--- config.mk ---
export PLATFORM = asap7
export DESIGN_NAME = axi_master_arbiter
export DESIGN_NICKNAME = d
export VERILOG_FILES = /design/src/rtl/venus_soc_pkg.sv /design/src/rtl/axi_txn_counter.sv /design/src/rtl/axi_master_arbiter.sv
export SDC_FILE = /design/constraint.sdc
export NUM_CORES = 1
export LEC_CHECK = 0
export BUFFER_PORTS_ARGS = -buffer_cell BUFx4_ASAP7_75t_R
export CAP_MARGIN = 10
export CORE_AREA = 1 1 15.8 16
export CORNER = BC
export CTS_CLUSTER_SIZE = 20
export DETAILED_ROUTE_END_ITERATION = 6
export DIE_AREA = 0 0 16.8 17
export PLACE_DENSITY = 0.67
export SLEW_MARGIN = 5
export SYNTH_ARGS = -nofsm -noshare
export SYNTH_HDL_FRONTEND = slang
export SYNTH_SLANG_ARGS = --single-unit
--- constraint.sdc ---
# times in ps, capacitances in fF
create_clock -name clk_i -period 299 [get_ports clk_i]
set_clock_uncertainty 20 [all_clocks]
set_input_delay 14.95 -clock clk_i [delete_from_list [all_inputs] [get_ports clk_i]]
set_output_delay 14.95 -clock clk_i [all_outputs]
set_load 3 [all_outputs]
--- src/rtl/venus_soc_pkg.sv ---
// Shared AXI channel bundles, arbitration mode encoding and arbiter FSM states.
package venus_soc_pkg;

  typedef struct packed {
    logic        aw_valid;
    logic [31:0] aw_addr;
    logic [7:0]  aw_len;
    logic        w_valid;
    logic [31:0] w_data;
    logic        w_last;
    logic        b_ready;
    logic        ar_valid;
    logic [31:0] ar_addr;
    logic [7:0]  ar_len;
    logic        r_ready;
  } axi_req_t;

  typedef struct packed {
    logic        aw_ready;
    logic        w_ready;
    logic        b_valid;
    logic [1:0]  b_resp;
    logic        ar_ready;
    logic        r_valid;
    logic [31:0] r_data;
    logic [1:0]  r_resp;
    logic        r_last;
  } axi_resp_t;

  typedef enum logic [1:0] {
    ARB_RR    = 2'b00,
    ARB_DMA   = 2'b01,
    ARB_BFM   = 2'b10,
    ARB_FIXED = 2'b11
  } arb_mode_e;

  typedef enum logic [1:0] {
    ST_IDLE    = 2'b00,
    ST_GNT_DMA = 2'b01,
    ST_GNT_BFM = 2'b10
  } arb_state_e;

endpackage

--- src/rtl/axi_txn_counter.sv ---
// Saturating outstanding-transaction counter; simultaneous inc and dec cancel out.
module axi_txn_counter #(
  parameter int MaxTxns = 8
) (
  input  logic clk_i,
  input  logic rst_i,
  input  logic inc,
  input  logic dec,
  output logic at_max,
  output logic zero
);

  localparam int CntW = $clog2(MaxTxns + 1);

  logic [CntW-1:0] cnt_q;

  assign at_max = (cnt_q == CntW'(MaxTxns));
  assign zero   = (cnt_q == '0);

  always_ff @(posedge clk_i) begin
    if (rst_i) begin
      cnt_q <= '0;
    end else if (inc && !dec && !at_max) begin
      cnt_q <= cnt_q + 1'b1;
    end else if (dec && !inc && !zero) begin
      cnt_q <= cnt_q - 1'b1;
    end
  end

endmodule

--- src/rtl/axi_master_arbiter.sv ---
// Two-master (DMA, BFM) AXI arbiter: grant is held until every outstanding burst
// has completed and the owner has no pending valids.
//
// state      | meaning
// ST_IDLE    | no owner; choose next owner from arb mode and requests
// ST_GNT_DMA | DMA owns the slave port
// ST_GNT_BFM | BFM owns the slave port
module axi_master_arbiter
  import venus_soc_pkg::*;
#(
  parameter int MaxTxns = 8
) (
  input  logic       clk_i,
  input  logic       rst_i,
  input  logic [1:0] arb_mode_i,
  input  axi_req_t   axi_req_i_dma,
  input  axi_req_t   axi_req_i_bfm,
  input  axi_resp_t  axi_resp_i,
  output axi_req_t   axi_req_o,
  output axi_resp_t  axi_resp_o_dma,
  output axi_resp_t  axi_resp_o_bfm,
  output logic [1:0] grant_o,
  output logic       busy_o
);

  arb_state_e state_q, state_d;
  logic       last_bfm_q;
  logic       dma_req, bfm_req, pick_dma, pick_bfm;
  logic       owner_idle, cnt_zero;
  logic       aw_at_max, aw_zero, w_at_max, w_zero, ar_at_max, ar_zero;
  logic       aw_hs, b_hs, w_last_hs, ar_hs, r_last_hs;
  axi_req_t   owner_req;
  axi_resp_t  fwd_resp;

  assign dma_req = axi_req_i_dma.aw_valid | axi_req_i_dma.w_valid | axi_req_i_dma.ar_valid;
  assign bfm_req = axi_req_i_bfm.aw_valid | axi_req_i_bfm.w_valid | axi_req_i_bfm.ar_valid;

  // Round-robin ties go to whichever master did not own the port last.
  always_comb begin
    pick_dma = 1'b0;
    pick_bfm = 1'b0;
    case (arb_mode_e'(arb_mode_i))
      ARB_DMA:   pick_dma = dma_req;
      ARB_BFM:   pick_bfm = bfm_req;
      ARB_FIXED: begin
        pick_dma = dma_req;
        pick_bfm = bfm_req & ~dma_req;
      end
      default: begin
        if (dma_req && bfm_req) begin
          pick_dma = last_bfm_q;
          pick_bfm = ~last_bfm_q;
        end else begin
          pick_dma = dma_req;
          pick_bfm = bfm_req;
        end
      end
    endcase
  end

  assign owner_req  = (state_q == ST_GNT_BFM) ? axi_req_i_bfm : axi_req_i_dma;
  assign owner_idle = ~(owner_req.aw_valid | owner_req.w_valid | owner_req.ar_valid);
  assign cnt_zero   = aw_zero & w_zero & ar_zero;

  always_comb begin
    state_d = state_q;
    case (state_q)
      ST_IDLE: begin
        if (pick_dma)      state_d = ST_GNT_DMA;
        else if (pick_bfm) state_d = ST_GNT_BFM;
      end
      ST_GNT_DMA, ST_GNT_BFM: begin
        if (cnt_zero && owner_idle) state_d = ST_IDLE;
      end
      default: state_d = ST_IDLE;
    endcase
  end

  always_ff @(posedge clk_i) begin
    if (rst_i) begin
      state_q    <= ST_IDLE;
      last_bfm_q <= 1'b1;
    end else begin
      state_q <= state_d;
      if (state_q != ST_IDLE && state_d == ST_IDLE) begin
        last_bfm_q <= (state_q == ST_GNT_BFM);
      end
    end
  end

  always_comb begin
    fwd_resp          = axi_resp_i;
    fwd_resp.aw_ready = axi_resp_i.aw_ready & ~aw_at_max;
    fwd_resp.ar_ready = axi_resp_i.ar_ready & ~ar_at_max;
    axi_req_o         = '0;
    axi_resp_o_dma    = '0;
    axi_resp_o_bfm    = '0;
    if (state_q == ST_GNT_DMA) begin
      axi_req_o      = axi_req_i_dma;
      axi_resp_o_dma = fwd_resp;
    end else if (state_q == ST_GNT_BFM) begin
      axi_req_o      = axi_req_i_bfm;
      axi_resp_o_bfm = fwd_resp;
    end
    axi_req_o.aw_valid = axi_req_o.aw_valid & ~aw_at_max;
    axi_req_o.ar_valid = axi_req_o.ar_valid & ~ar_at_max;
  end

  assign aw_hs     = axi_req_o.aw_valid & axi_resp_i.aw_ready;
  assign b_hs      = axi_resp_i.b_valid & axi_req_o.b_ready;
  assign w_last_hs = axi_req_o.w_valid & axi_req_o.w_last & axi_resp_i.w_ready;
  assign ar_hs     = axi_req_o.ar_valid & axi_resp_i.ar_ready;
  assign r_last_hs = axi_resp_i.r_valid & axi_resp_i.r_last & axi_req_o.r_ready;

  axi_txn_counter #(.MaxTxns(MaxTxns)) u_aw_cnt (
    .clk_i(clk_i), .rst_i(rst_i), .inc(aw_hs), .dec(b_hs), .at_max(aw_at_max), .zero(aw_zero)
  );

  axi_txn_counter #(.MaxTxns(MaxTxns)) u_w_cnt (
    .clk_i(clk_i), .rst_i(rst_i), .inc(aw_hs), .dec(w_last_hs), .at_max(w_at_max), .zero(w_zero)
  );

  axi_txn_counter #(.MaxTxns(MaxTxns)) u_ar_cnt (
    .clk_i(clk_i), .rst_i(rst_i), .inc(ar_hs), .dec(r_last_hs), .at_max(ar_at_max), .zero(ar_zero)
  );

  assign grant_o = {state_q == ST_GNT_BFM, state_q == ST_GNT_DMA};
  assign busy_o  = ~cnt_zero;

endmodule

# Word-level counts from Yosys, hierarchy flattened
# Cells that the tools add are included.
# totals
register_bits	15
memories	0
rom_bits	0
ramBits	0
latch_bits	0
out_inout_bits	205
wordCells	102
# classes
n_shift	0
n_lt_le_gt_ge	0
multipliers	0
muxes	20
div	0
bitwise	26
eq_ne	8
n_reduce_logical	37
n_addsub	6
# ops
operator	n
2-to-1 mux 118 bit	3
2-to-1 mux 42 bit	3
2-to-1 mux 4 bit	6
logical AND 1 bit	15
AND 1 bit	14
adder 4 x 1 -> 4 bit, second input constant	3
equality test 4 bit, second input constant	3
zero test 4 bit	3
subtractor 4 x 1 -> 4 bit, second input constant	3
zero test 1 bit	11
nonzero test 2 bit	4
equality test 2 bit, second input constant	3
2-to-1 mux 2 bit	3
NOT 1 bit	6
bitwise OR 1 bit	6
equality test 2 x 1 -> 1 bit, second input constant	2
zero test 2 bit	2
case mux 2 bit (2 select lines)	1
OR reduction 2 bit	2
case mux 1 bit (3 select lines)	1
2-to-1 mux 1 bit	2
case mux 1 bit (2 select lines)	1

# Logic depth before layout (Yosys ltp)
# Gate-level depths: netlist of the first run.
# logic_depth
ltp_word	10
ltp_mapped	13
ltp_nobuf	12

# Hierarchy
# A second synthesis of the first run with hierarchy kept.
# unflattened
hier_cells	410
area_unflattened_um2	45.490
# by_module_without_submodules
mod	cells_per_inst	area_per_inst_um2	n_inst
axi_master_arbiter	284	30.837	1
axi_txn_counter	42	4.884	3

# Worst setup path before layout of the first run
# Ideal clock, no wire load.
# synth_path
path_type	register -> register
startpoint	register state_q[1]
endpoint	register u_aw_cnt.cnt_q[3]
synth_period_minus_slack_ps	311.0
setup_slack_ps	-12.0
t_arrival_ps	276.0
n_path_buf	1
required_ps	264.0
path_stages_with_launch	14
cell_sequence	DFFHQNx1 > INVx3 > OR3x1 > AO221x1 > BUFx3 > NOR2x1 > FAx1 > INVx1 > FAx1 > INVx1 > AND4x1 > AO21x1 > XNOR2x2 > AND2x2
# synth_between
elab_chain_cells	9
elab_cells_between_ends	15
cone_classes	eq/ne (2); mux (3); bitwise (3); reduce/logical (7)
# synth_rtl
element	line_no	source
from (decl)	axi_master_arbiter.sv:26	arb_state_e state_q, state_d;
from (signal assigned)	axi_master_arbiter.sv:84	state_q <= state_d;
equality test 2 bit	axi_master_arbiter.sv:101	end else if (state_q == ST_GNT_BFM) begin
2-to-1 mux 118 bit	axi_master_arbiter.sv:101	
2-to-1 mux 118 bit *	axi_master_arbiter.sv:98	if (state_q == ST_GNT_DMA) begin
AND 1 bit	axi_master_arbiter.sv:105	axi_req_o.aw_valid = axi_req_o.aw_valid & ~aw_at_max;
AND 1 bit	axi_master_arbiter.sv:109	assign aw_hs = axi_req_o.aw_valid & axi_resp_i.aw_ready;
zero test 1 bit	axi_txn_counter.sv:25	end else if (dec && !inc && !zero) begin
logical AND 1 bit (2 in series)	axi_txn_counter.sv:25	
nonzero test 2 bit (no source line)	--	
to (signal assigned)	axi_txn_counter.sv:24	cnt_q <= cnt_q + 1'b1;
to (signal assigned)	axi_txn_counter.sv:26	cnt_q <= cnt_q - 1'b1;
to (decl)	axi_txn_counter.sv:15	logic [CntW-1:0] cnt_q;
# Every way passes the cells marked *; elsewhere a longest branch is shown, timed or not.
# A chain may end at the register's enable or synchronous reset.

==> flow_summary.json, run 1 <==
{
  "placementRows": 55,
  "root_buffer": "BUFx4",
  "fmax_mhz": 3330,
  "dr_wl_m3_um": 1130,
  "yosys_warnings": 1,
  "clock_power_share_pct": 6.8,
  "worstPathRequired_ps": 264,
  "clkLatencyLatePin_ps": 38,
  "place_inst": 956,
  "slew_violations": 0,
  "finalNetCount": 1140,
  "chipWidth_um": 16.8,
  "dr_wl_m4_um": 451,
  "syn_area_per_cell_sq_um": 0.110,
  "final_cells": 964,
  "cp-start-kind": "flip-flop",
  "pwr-share-comb_pct": 81.9,
  "vias_per_cell": 6.86,
  "r2r_slack_ps": 22,
  "crit_fanout": 52,
  "dp_hpwl_um": 2390,
  "path_clk_slew_ps": 15,
  "p_int_uw": 494,
  "crit_path_max_incr_delay_ps": 41,
  "finalWirelength_um": 2820,
  "cp_top_family": "buffers and inverters",
  "whs_ps": 6.68,
  "drive_above_1_share_pct": 66.4,
  "grt_usage_pct": 11.0,
  "setup_viol": 2,
  "rsz0062_at_grt": "no",
  "ys_seq_area_share_pct": 10.3,
  "switchingPower_uw": 320,
  "layout_setup_ws_ps": -1.33,
  "fin_crit_ps": 300,
  "synth_nets": 673,
  "clockBufferDepth": 2,
  "route.detailed.drc": 0,
  "io_pins": 487,
  "hold_viol": 0,
  "synthDistinctLibCells": 32,
  "die_h_um": 17,
  "vias": 6612,
  "firstDrtPassIters": 3,
  "synth_seq_cells": 15,
  "coreArea_sq_um": 219,
  "ys_async_sr_fraction_pct": 0,
  "initial_core_util_pct": 19.4,
  "power_density_nw_per_um2": 8590,
  "fp.dieArea_sq_um": 286,
  "num_antenna_cells": 0,
  "synth.cell_area_sq_um": 42.5,
  "peakVddDrop_uv": 2100,
  "cts_tree": "done",
  "hold_class": "primary input to flip-flop",
  "wire_per_inst_um": 2.93,
  "grt_pass1_wl_um": 3850,
  "grt_max_degree": 53,
  "p_seq_share_pct": 11.2,
  "failed_checks": "negative setup slack",
  "grt_pass1_vias": 6153,
  "swShare_pct": 39.3,
  "ant_nets": 0,
  "period_share_pct": 100,
  "cts_htree_levels": 1,
  "drtIter0Drc": 95,
  "synth_ff_type": "DFFHQNx1",
  "cellLeakagePower_nw": 65.0,
  "critPathArrivalTime_ps": 265,
  "outcome": "finished with violations",
  "worstSetupPathType": "flip-flop to output port",
  "crit_top_cell": "BUFx6f",
  "syn_inst": 388,
  "cts_buffers": 3,
  "tightest_slew_ps": 89.7,
  "cap_violations": 0,
  "wl_m2_um": 885,
  "crit_buf_inv": 4,
  "gp_congestion": 0.614,
  "io_buffers": 486,
  "slew_headroom_pct": 72.0,
  "utilization_pct": 43.3,
  "setup_tns_ps": -2.01,
  "cts_num_sinks": 15,
  "syn2layout_area_growth_pct": 123,
  "crit_chain": "BUFx3 > BUFx6f > AND2x4 > BUFx6f > AO22x2 > BUFx4",
  "end_kind": "output port",
  "place_ws_ps": 16.8,
  "grt.overflow.total": 0,
  "cpMaxStageDelayCell": "DFFHQNx1"
}
==> worst paths after layout <==
check / startpoint / to / cells after the start
hold reg to reg: u_w_cnt.cnt_q[2] / u_w_cnt.cnt_q[2] / 2
setup reg to reg: u_ar_cnt.cnt_q[2] / u_ar_cnt.cnt_q[2] / 10
setup / recovery: state_q[0] / axi_req_o[40] / 6
hold / removal: rst_i / state_q[1] / 5
==> per-stage QoR <==
step           power (mW)  cell area, sq um
6_report            0.814              94.8
5_1_grt             0.839              94.8
4_1_cts             0.814              94.4
3_3_place_gp        0.757              93.7
2_1_floorplan       0.412              42.6
3_5_place_dp        0.757              93.7
==> logic make-up after synthesis <==
group | count (synthesis) | synth area share (%)
compound gates | 145 | 43.3
xor+xnor | 8 | 3.05
fa+ha+maj | 3 | 1.44
buf+inv | 68 | 10.5
flops | 15 | 10.3
simple gates | 149 | 31.4
==> layer usage <==
metal | part of all wire, % | up-vias | GRT usage, %
M1 | - | 2418 | -
M2 | 31 | 3214 | 20.7
M3 | 40 | 652 | 19.0
M4 | 16 | 324 | 8.18
M5 | 13 | 2 | 7.18
M6 | 0 | 2 | 0
M7 | 0 | - | 0
==> registers in the layout, summed over array words and instances, names as in the netlist <==
name / count
u_aw_cnt.cnt_q: 4
u_w_cnt.cnt_q: 4
state_q: 2
u_ar_cnt.cnt_q: 4
last_bfm_q: 1
==> cells in the mapped netlist (all sizes together), types with 6 or more instances <==
| cell type | count | area share [%] |
|---|---|---|
| AND2 | 16 | 3.3 |
| AND3 | 92 | 19 |
| AO21 | 6 | 1.2 |
| AO22 | 114 | 35 |
| BUF | 48 | 8.3 |
| DFFHQN | 15 | 10 |
| INV | 20 | 2.1 |
| NAND2 | 11 | 2.3 |
| NOR2 | 8 | 1.6 |
| OA21 | 9 | 2.2 |
| OA211 | 7 | 1.9 |
| OR3 | 6 | 1.2 |
| XNOR2 | 6 | 2.3 |
==> power by group through the flow <==
| stage | registers (mW) | clock network [mW] | logic, mW |
|---|---|---|---|
| CTS | 0.0910 | 0.0555 | 0.668 |
| global placement | 0.0935 | 0 | 0.664 |
| floorplan | 0.0945 | 0 | 0.318 |
| finish | 0.0913 | 0.0557 | 0.667 |
| global route | 0.0917 | 0.0579 | 0.689 |
| detailed placement | 0.0935 | 0 | 0.663 |
==> cell usage in the layout (no fill, tap or decap), types with 7 or more instances in the layout <==
| cell type | synthesis | layout |
|---|---|---|
| AND3x1 | 92 | 92 |
| NOR2x1 | 8 | 7 |
| AND2x2 | 16 | 14 |
| NAND2x1 | 11 | 11 |
| OA211x2 | 7 | 7 |
| INVx1 | 19 | 18 |
| DFFHQNx1 | 15 | 14 |
| BUFx4 | 0 | 490 |
| AO22x1 | 114 | 111 |
| BUFx3 | 3 | 13 |
| OA21x2 | 9 | 9 |
==> tightest hold or removal path: stages <==
cell	delay, ps
BUFx2	10
BUFx4	16
BUFx2	13
NOR2x1	7
BUFx2	13
==> final cells by class <==
| class | count | area, sq um |
|---|---|---|
| fillers | 1120 | 124 |
| repair buffers | 510 | 52.0 |
| multi-input cells | 305 | 33.9 |
| flip-flops and latches | 15 | 4.39 |
| well taps | 110 | 3.21 |
| inverters | 20 | 0.919 |
| clock buffers | 4 | 0.379 |
==> what timing repair did <==
| item | 4_1_cts | 5_1_grt |
|---|---|---|
| endpoints found under the setup margin | 52 | 110 |
| resized for setup | 6 | 13 |
| pin swaps | 0 | 2 |
| gates cloned | 0 | 0 |
| hold buffers | 3 | 0 |
| hold endpoints to repair | 2 | 0 |
| setup buffers | 0 | 1 |
Power figures use the tool's default switching activity.
==> run 2: changes to the inputs <==
ABC_AREA = 1   (was not set)
CORE_AREA = 1 1 15.6 15.8   (was 1 1 15.8 16)
DIE_AREA = 0 0 16.6 16.8   (was 0 0 16.8 17)
PLACE_DENSITY = 0.7   (was 0.67)
==> flow_summary.json, run 2 <==
{
  "synth_seq_cells": 15,
  "ys_async_sr_fraction_pct": 0,
  "cts_num_sinks": 15,
  "root_buffer": "BUFx4",
  "cts_buffers": 3,
  "outcome": "finished clean",
  "tightest_slew_ps": 131,
  "worstSetupPathType": "flip-flop to output port",
  "fill_cells": 1074,
  "synthDistinctLibCells": 38,
  "num_antenna_cells": 0,
  "worstPathRequired_ps": 264,
  "end_kind": "output port",
  "synth.cell_area_sq_um": 45.6,
  "grt_usage_pct": 11.2,
  "final_cell_mix": "489 x BUFx4, 110 x AO22x1, 89 x AND3x1",
  "cap_violations": 0,
  "finalWirelength_um": 2770,
  "coreArea_sq_um": 212,
  "drive_above_1_share_pct": 64.0,
  "dr_wl_m3_um": 1020,
  "gp_congestion": 0.615,
  "hold_viol": 0,
  "cts_tree": "done",
  "reg_top3": "u_ar_cnt.cnt_q: 4 flops, u_aw_cnt.cnt_q: 4 flops, u_w_cnt.cnt_q: 4 flops",
  "synth_most_common_cell": "AO22x1",
  "path_clk_slew_ps": 16,
  "drtIter0Drc": 106,
  "synth_nets": 693,
  "syn_inst": 408,
  "io_pins": 487,
  "synth_top_cell_area_share_pct": 32.2,
  "fp.dieArea_sq_um": 279,
  "vias": 6713,
  "slew_violations": 0,
  "yosys_warnings": 1,
  "clkLatencyLatePin_ps": 38,
  "dr_wl_m4_um": 421,
  "final_cells": 978,
  "ys_top_cells_by_area": "AO22x1 32%, AND3x1 17%, DFFHQNx1 9.6%, BUFx2 6.7%, NAND2x1 3.5%",
  "ant_nets": 0,
  "fin_crit_ps": 293,
  "period_share_pct": 98.1,
  "crit_path_max_incr_delay_ps": 61,
  "syn_area_per_cell_sq_um": 0.112,
  "chipWidth_um": 16.6,
  "ys_seq_area_share_pct": 9.59,
  "setup_viol": 0,
  "grt_max_degree": 70,
  "vias_per_cell": 6.86,
  "peakVddDrop_uv": 3690,
  "hold_class": "primary input to flip-flop",
  "final_common_cell": "BUFx4",
  "wire_per_inst_um": 2.83,
  "die_h_um": 16.8,
  "synth_ff_type": "DFFHQNx1",
  "grt.overflow.total": 0,
  "fmax_mhz": 3410,
  "grt_pass1_wl_um": 3900,
  "syn2layout_area_growth_pct": 112,
  "postCtsSetupBuffers": 0,
  "cellLeakagePower_nw": 66.4,
  "synth_commonest_cells": "112 x AO22x1, 89 x AND3x1, 42 x BUFx2, 23 x INVx1, 18 x NAND2x1",
  "finalNetCount": 1156,
  "utilization_pct": 45.7,
  "placementRows": 54,
  "critPathArrivalTime_ps": 258,
  "r2r_slack_ps": 19,
  "io_buffers": 486,
  "power_density_nw_per_um2": 9270,
  "firstDrtPassIters": 4,
  "clockBufferDepth": 2,
  "dp_hpwl_um": 2400,
  "grt_pass1_vias": 6227,
  "final_cell_area_sq_um": 96.9,
  "slew_headroom_pct": 58.9,
  "route.detailed.drc": 0,
  "crit_chain": "INVx8 > NOR2x2 > BUFx3 > AO22x1 > BUFx4",
  "place_inst": 971,
  "wl_m2_um": 981,
  "setup_tns_ps": 0,
  "cp-start-kind": "flip-flop",
  "crit_fanout": 67,
  "initial_core_util_pct": 21.5,
  "rsz0062_at_grt": "yes",
  "yosysTopAreaCell": "AO22x1",
  "cts_htree_levels": 1,
  "cpMaxStageDelayCell": "DFFHQNx2",
  "place_area_sq_um": 96.0
}
-- run 2: cell types whose count changed after synthesis, sizes merged, moves of 5 or more --
cell   before  now
AOI21       1   12
NAND3       1    9
AND2       16    9
OR3         6    1
OAI21       2    9
INV        20   30
NAND2      11   23
XNOR2       6    1
OA211       7    0
AO21        6   11
-- run 2: cell type report --
cell class	count	area (sq um)	share of cell area, %
clock buffers	4	0.539	0.557
inverters	30	1.53	1.58
multi-input cells	318	36.2	37.4
flip-flops and latches	15	4.39	4.53
well taps	108	3.15	3.25
repair buffers	503	51.1	52.7
-- run 2: routing by layer --
metal  global-route usage (%)  up-vias  part of all wire [%]
M1                          -     2453                     -
M2                       23.9     3235                    35
M3                       17.4      711                    37
M4                       7.55      312                    15
M5                       7.28        2                    13
M6                          0        0                     0
M7                          0        -                     0
-- run 2: worst max-delay path: cells and delay by family (launching register included) --
family                 cells  cell delay [ps]
buffers and inverters      3               67
DFF                        1               61
AOI/OAI and AO/OA          1               47
and+or+nand+nor            1               14
-- run 2: where the power goes --
| part | switching (mW) | internal, mW |
|---|---|---|
| clock network | 0.0282 | 0.0465 |
| logic | 0.324 | 0.400 |
| registers | 0.0101 | 0.0891 |
| total | 0.363 | 0.535 |
-- run 2: kinds of logic after synthesis --
group	Yosys count	share of synthesized area, %
buffers and inverters	75	11.2
xor gates and xnor gates	6	2.14
adders and majority gates	4	1.63
DFF	15	9.59
AOI/OAI and AO/OA	159	43.5
and+or+nand+nor	149	32.0
-- run 2: final timing paths --
check / start / endpoint / depth (start not counted)
setup reg to reg: state_q[1] / u_aw_cnt.cnt_q[3] / 11
hold reg to reg: last_bfm_q / last_bfm_q / 1
setup / recovery: state_q[1] / axi_req_o[96] / 5
hold / removal: rst_i / last_bfm_q / 5
-- run 2: per-stage QoR --
stage	setup slack (ps)	hold WS, ps	power [mW]
finish	5.71	6.12	0.898
global route	-1.95	5.54	0.926
CTS	9.79	5.10	0.900
detailed placement	5.68	12.0	0.824
global placement	7.92	11.8	0.825
floorplan	6.14	-10.3	0.472
-- run 2: repair_timing --
| item | in CTS | in global routing |
|---|---|---|
| gates resized for setup | 0 | 5 |
| endpoints found under the setup margin | 0 | 10 |
| hold endpoints to repair | 4 | 0 |
| hold buffers | 3 | 0 |
==> run 3: changes to the inputs <==
CORE_AREA = 1 1 15.9 16.1   (was 1 1 15.6 15.8)
DIE_AREA = 0 0 16.9 17.1   (was 0 0 16.6 16.8)
PLACE_DENSITY = 0.69   (was 0.7)
RECOVER_POWER = 50   (was not set)
SYNTH_HIERARCHICAL = 1   (was not set)
SYNTH_MINIMUM_KEEP_SIZE = 0   (was not set)
==> flow_summary.json, run 3 <==
{
  "outcome": "finished with violations",
  "failed_checks": "negative setup slack",
  "clkLatencyLatePin_ps": 39,
  "hold_viol": 0,
  "vias": 6563,
  "yosys_warnings": 35,
  "layout_setup_ws_ps": -4.59,
  "grt_usage_pct": 11.0,
  "ant_nets": 0,
  "placementRows": 55,
  "holdPathEnd": "last_bfm_q",
  "timing.rr.end": "u_aw_cnt/cnt_q[2]",
  "grt_max_degree": 93,
  "multi_input_comb_area_sq_um": 37.9,
  "place_area_sq_um": 97.4,
  "synth_nets": 707,
  "route.detailed.drc": 0,
  "critPathArrivalTime_ps": 269,
  "synth.cell_area_sq_um": 47.2,
  "slew_violations": 0,
  "worstSetupPathType": "flip-flop to output port",
  "path_clk_slew_ps": 18,
  "power_density_nw_per_um2": 10000,
  "final_cell_mix": "489 x BUFx4, 109 x AO22x1, 49 x AND3x1",
  "syn2layout_area_growth_pct": 109,
  "vias_per_cell": 6.56,
  "worstPathRequired_ps": 264,
  "rsz0062_at_grt": "no",
  "crit_path_max_incr_delay_ps": 44,
  "register_area_sq_um": 4.37,
  "final_common_cell": "BUFx4",
  "crit_buf_inv": 3,
  "gp_congestion": 0.611,
  "finalWirelength_um": 2820,
  "slew_headroom_pct": 41.0,
  "initial_core_util_pct": 21.4,
  "end_kind": "output port",
  "hold_class": "primary input to flip-flop",
  "postCtsSetupBuffers": 0,
  "tightest_slew_ps": 189,
  "peakVddDrop_uv": 2650,
  "rr_worst_depth": 12,
  "fin_crit_ps": 304,
  "cpMaxStageDelayCell": "AO22x1",
  "cts_htree_levels": 1,
  "cp-start-kind": "flip-flop",
  "final_cell_area_sq_um": 98.4,
  "grt.overflow.total": 0,
  "whs_ps": 1.27,
  "io_buffers": 486,
  "firstDrtPassIters": 4,
  "reg_top3": "u_ar_cnt/cnt_q: 4 flops, u_aw_cnt/cnt_q: 4 flops, u_w_cnt/cnt_q: 4 flops",
  "cap_violations": 0,
  "die_h_um": 17.1,
  "crit_chain": "INVx1 > NOR2x2 > BUFx4f > AO22x1 > BUFx4",
  "grt_pass1_vias": 6089,
  "r2r_start": "state_q[0]",
  "dp_hpwl_um": 2500,
  "cp.depth": 5,
  "drive_above_1_share_pct": 66.4,
  "root_buffer": "BUFx4",
  "hold_depth": 5,
  "cp_top_family": "buffers and inverters",
  "syn_inst": 425,
  "fp.dieArea_sq_um": 289,
  "fmax_mhz": 3290,
  "period_share_pct": 102,
  "wire_per_inst_um": 2.82,
  "place_ws_ps": 35.3,
  "setup_viol": 25,
  "syn_area_per_cell_sq_um": 0.111,
  "cts_num_sinks": 15,
  "crit_fanout": 92,
  "final_cells": 1001,
  "place_inst": 989,
  "r2r_slack_ps": 30,
  "cts_buffers": 3,
  "grt_pass1_wl_um": 3910,
  "clockBufferDepth": 2,
  "cts_tree": "done",
  "finalNetCount": 1174,
  "drtIter0Drc": 157,
  "hp-start": "axi_req_i_bfm[41]",
  "cellLeakagePower_nw": 67.3,
  "num_antenna_cells": 0,
  "fill_cells": 1138,
  "chipWidth_um": 16.9,
  "io_pins": 487,
  "coreArea_sq_um": 221
}
==> run 3: area by class of cell <==
cell class              instances  share of cell area, %
multi-input cells             338                   38.5
well taps                     110                   3.26
flip-flops and latches         15                   4.44
inverters                      33                   1.64
clock buffers                   4                  0.548
repair buffers                501                   51.6
==> run 3: what timing repair did <==
item,4_1_cts,5_1_grt
gates resized for setup,0,2
endpoints found under the hold margin,15,0
setup endpoints to repair,0,35
hold buffers,8,0
==> run 3: stage by stage <==
step	utilization, %	setup TNS [ps]	total power [mW]
after CTS	44.7	0	0.994
final	44.6	-26.8	0.987
after global routing	44.6	0	1.02
after floorplan	-	0	0.538
after detailed placement	44.2	0	0.918
after global placement	44.2	0	0.918
==> run 3: layer usage <==
| layer | global-route usage (%) | routed length [um] |
|---|---|---|
| M7 | 0 | 0 |
| M6 | 0 | 0 |
| M5 | 8.41 | 373 |
| M4 | 8.06 | 463 |
| M3 | 18.6 | 1130 |
| M2 | 20.2 | 853 |
==> run 3: how the worst max path moves through the flow <==
stage,start,endpoint,slack (ps)
floorplan,state_q[0],u_aw_cnt/cnt_q[3],29
global placement,u_aw_cnt/cnt_q[3],u_w_cnt/cnt_q[3],38
detailed placement,u_aw_cnt/cnt_q[3],u_w_cnt/cnt_q[3],35
CTS,state_q[1],axi_req_o[112],12
global route,state_q[0],axi_req_o[112],4
finish,state_q[0],axi_req_o[112],-5
==> run 3: where the power goes <==
part	internal [mW]	switching [mW]	leakage, nW	total, mW
combinational	0.443	0.360	64.4	0.803
clock	0.0465	0.0278	0.457	0.0743
sequential	0.0919	0.0169	2.42	0.109
total	0.581	0.405	67.3	0.987
==> run 3: worst register-to-register path, delay by kind of cell (launching register included) <==
family          cells  stage delay [ps]
compound gates      6               87
flops               1               41
simple gates        4               82
buf+inv             2               30
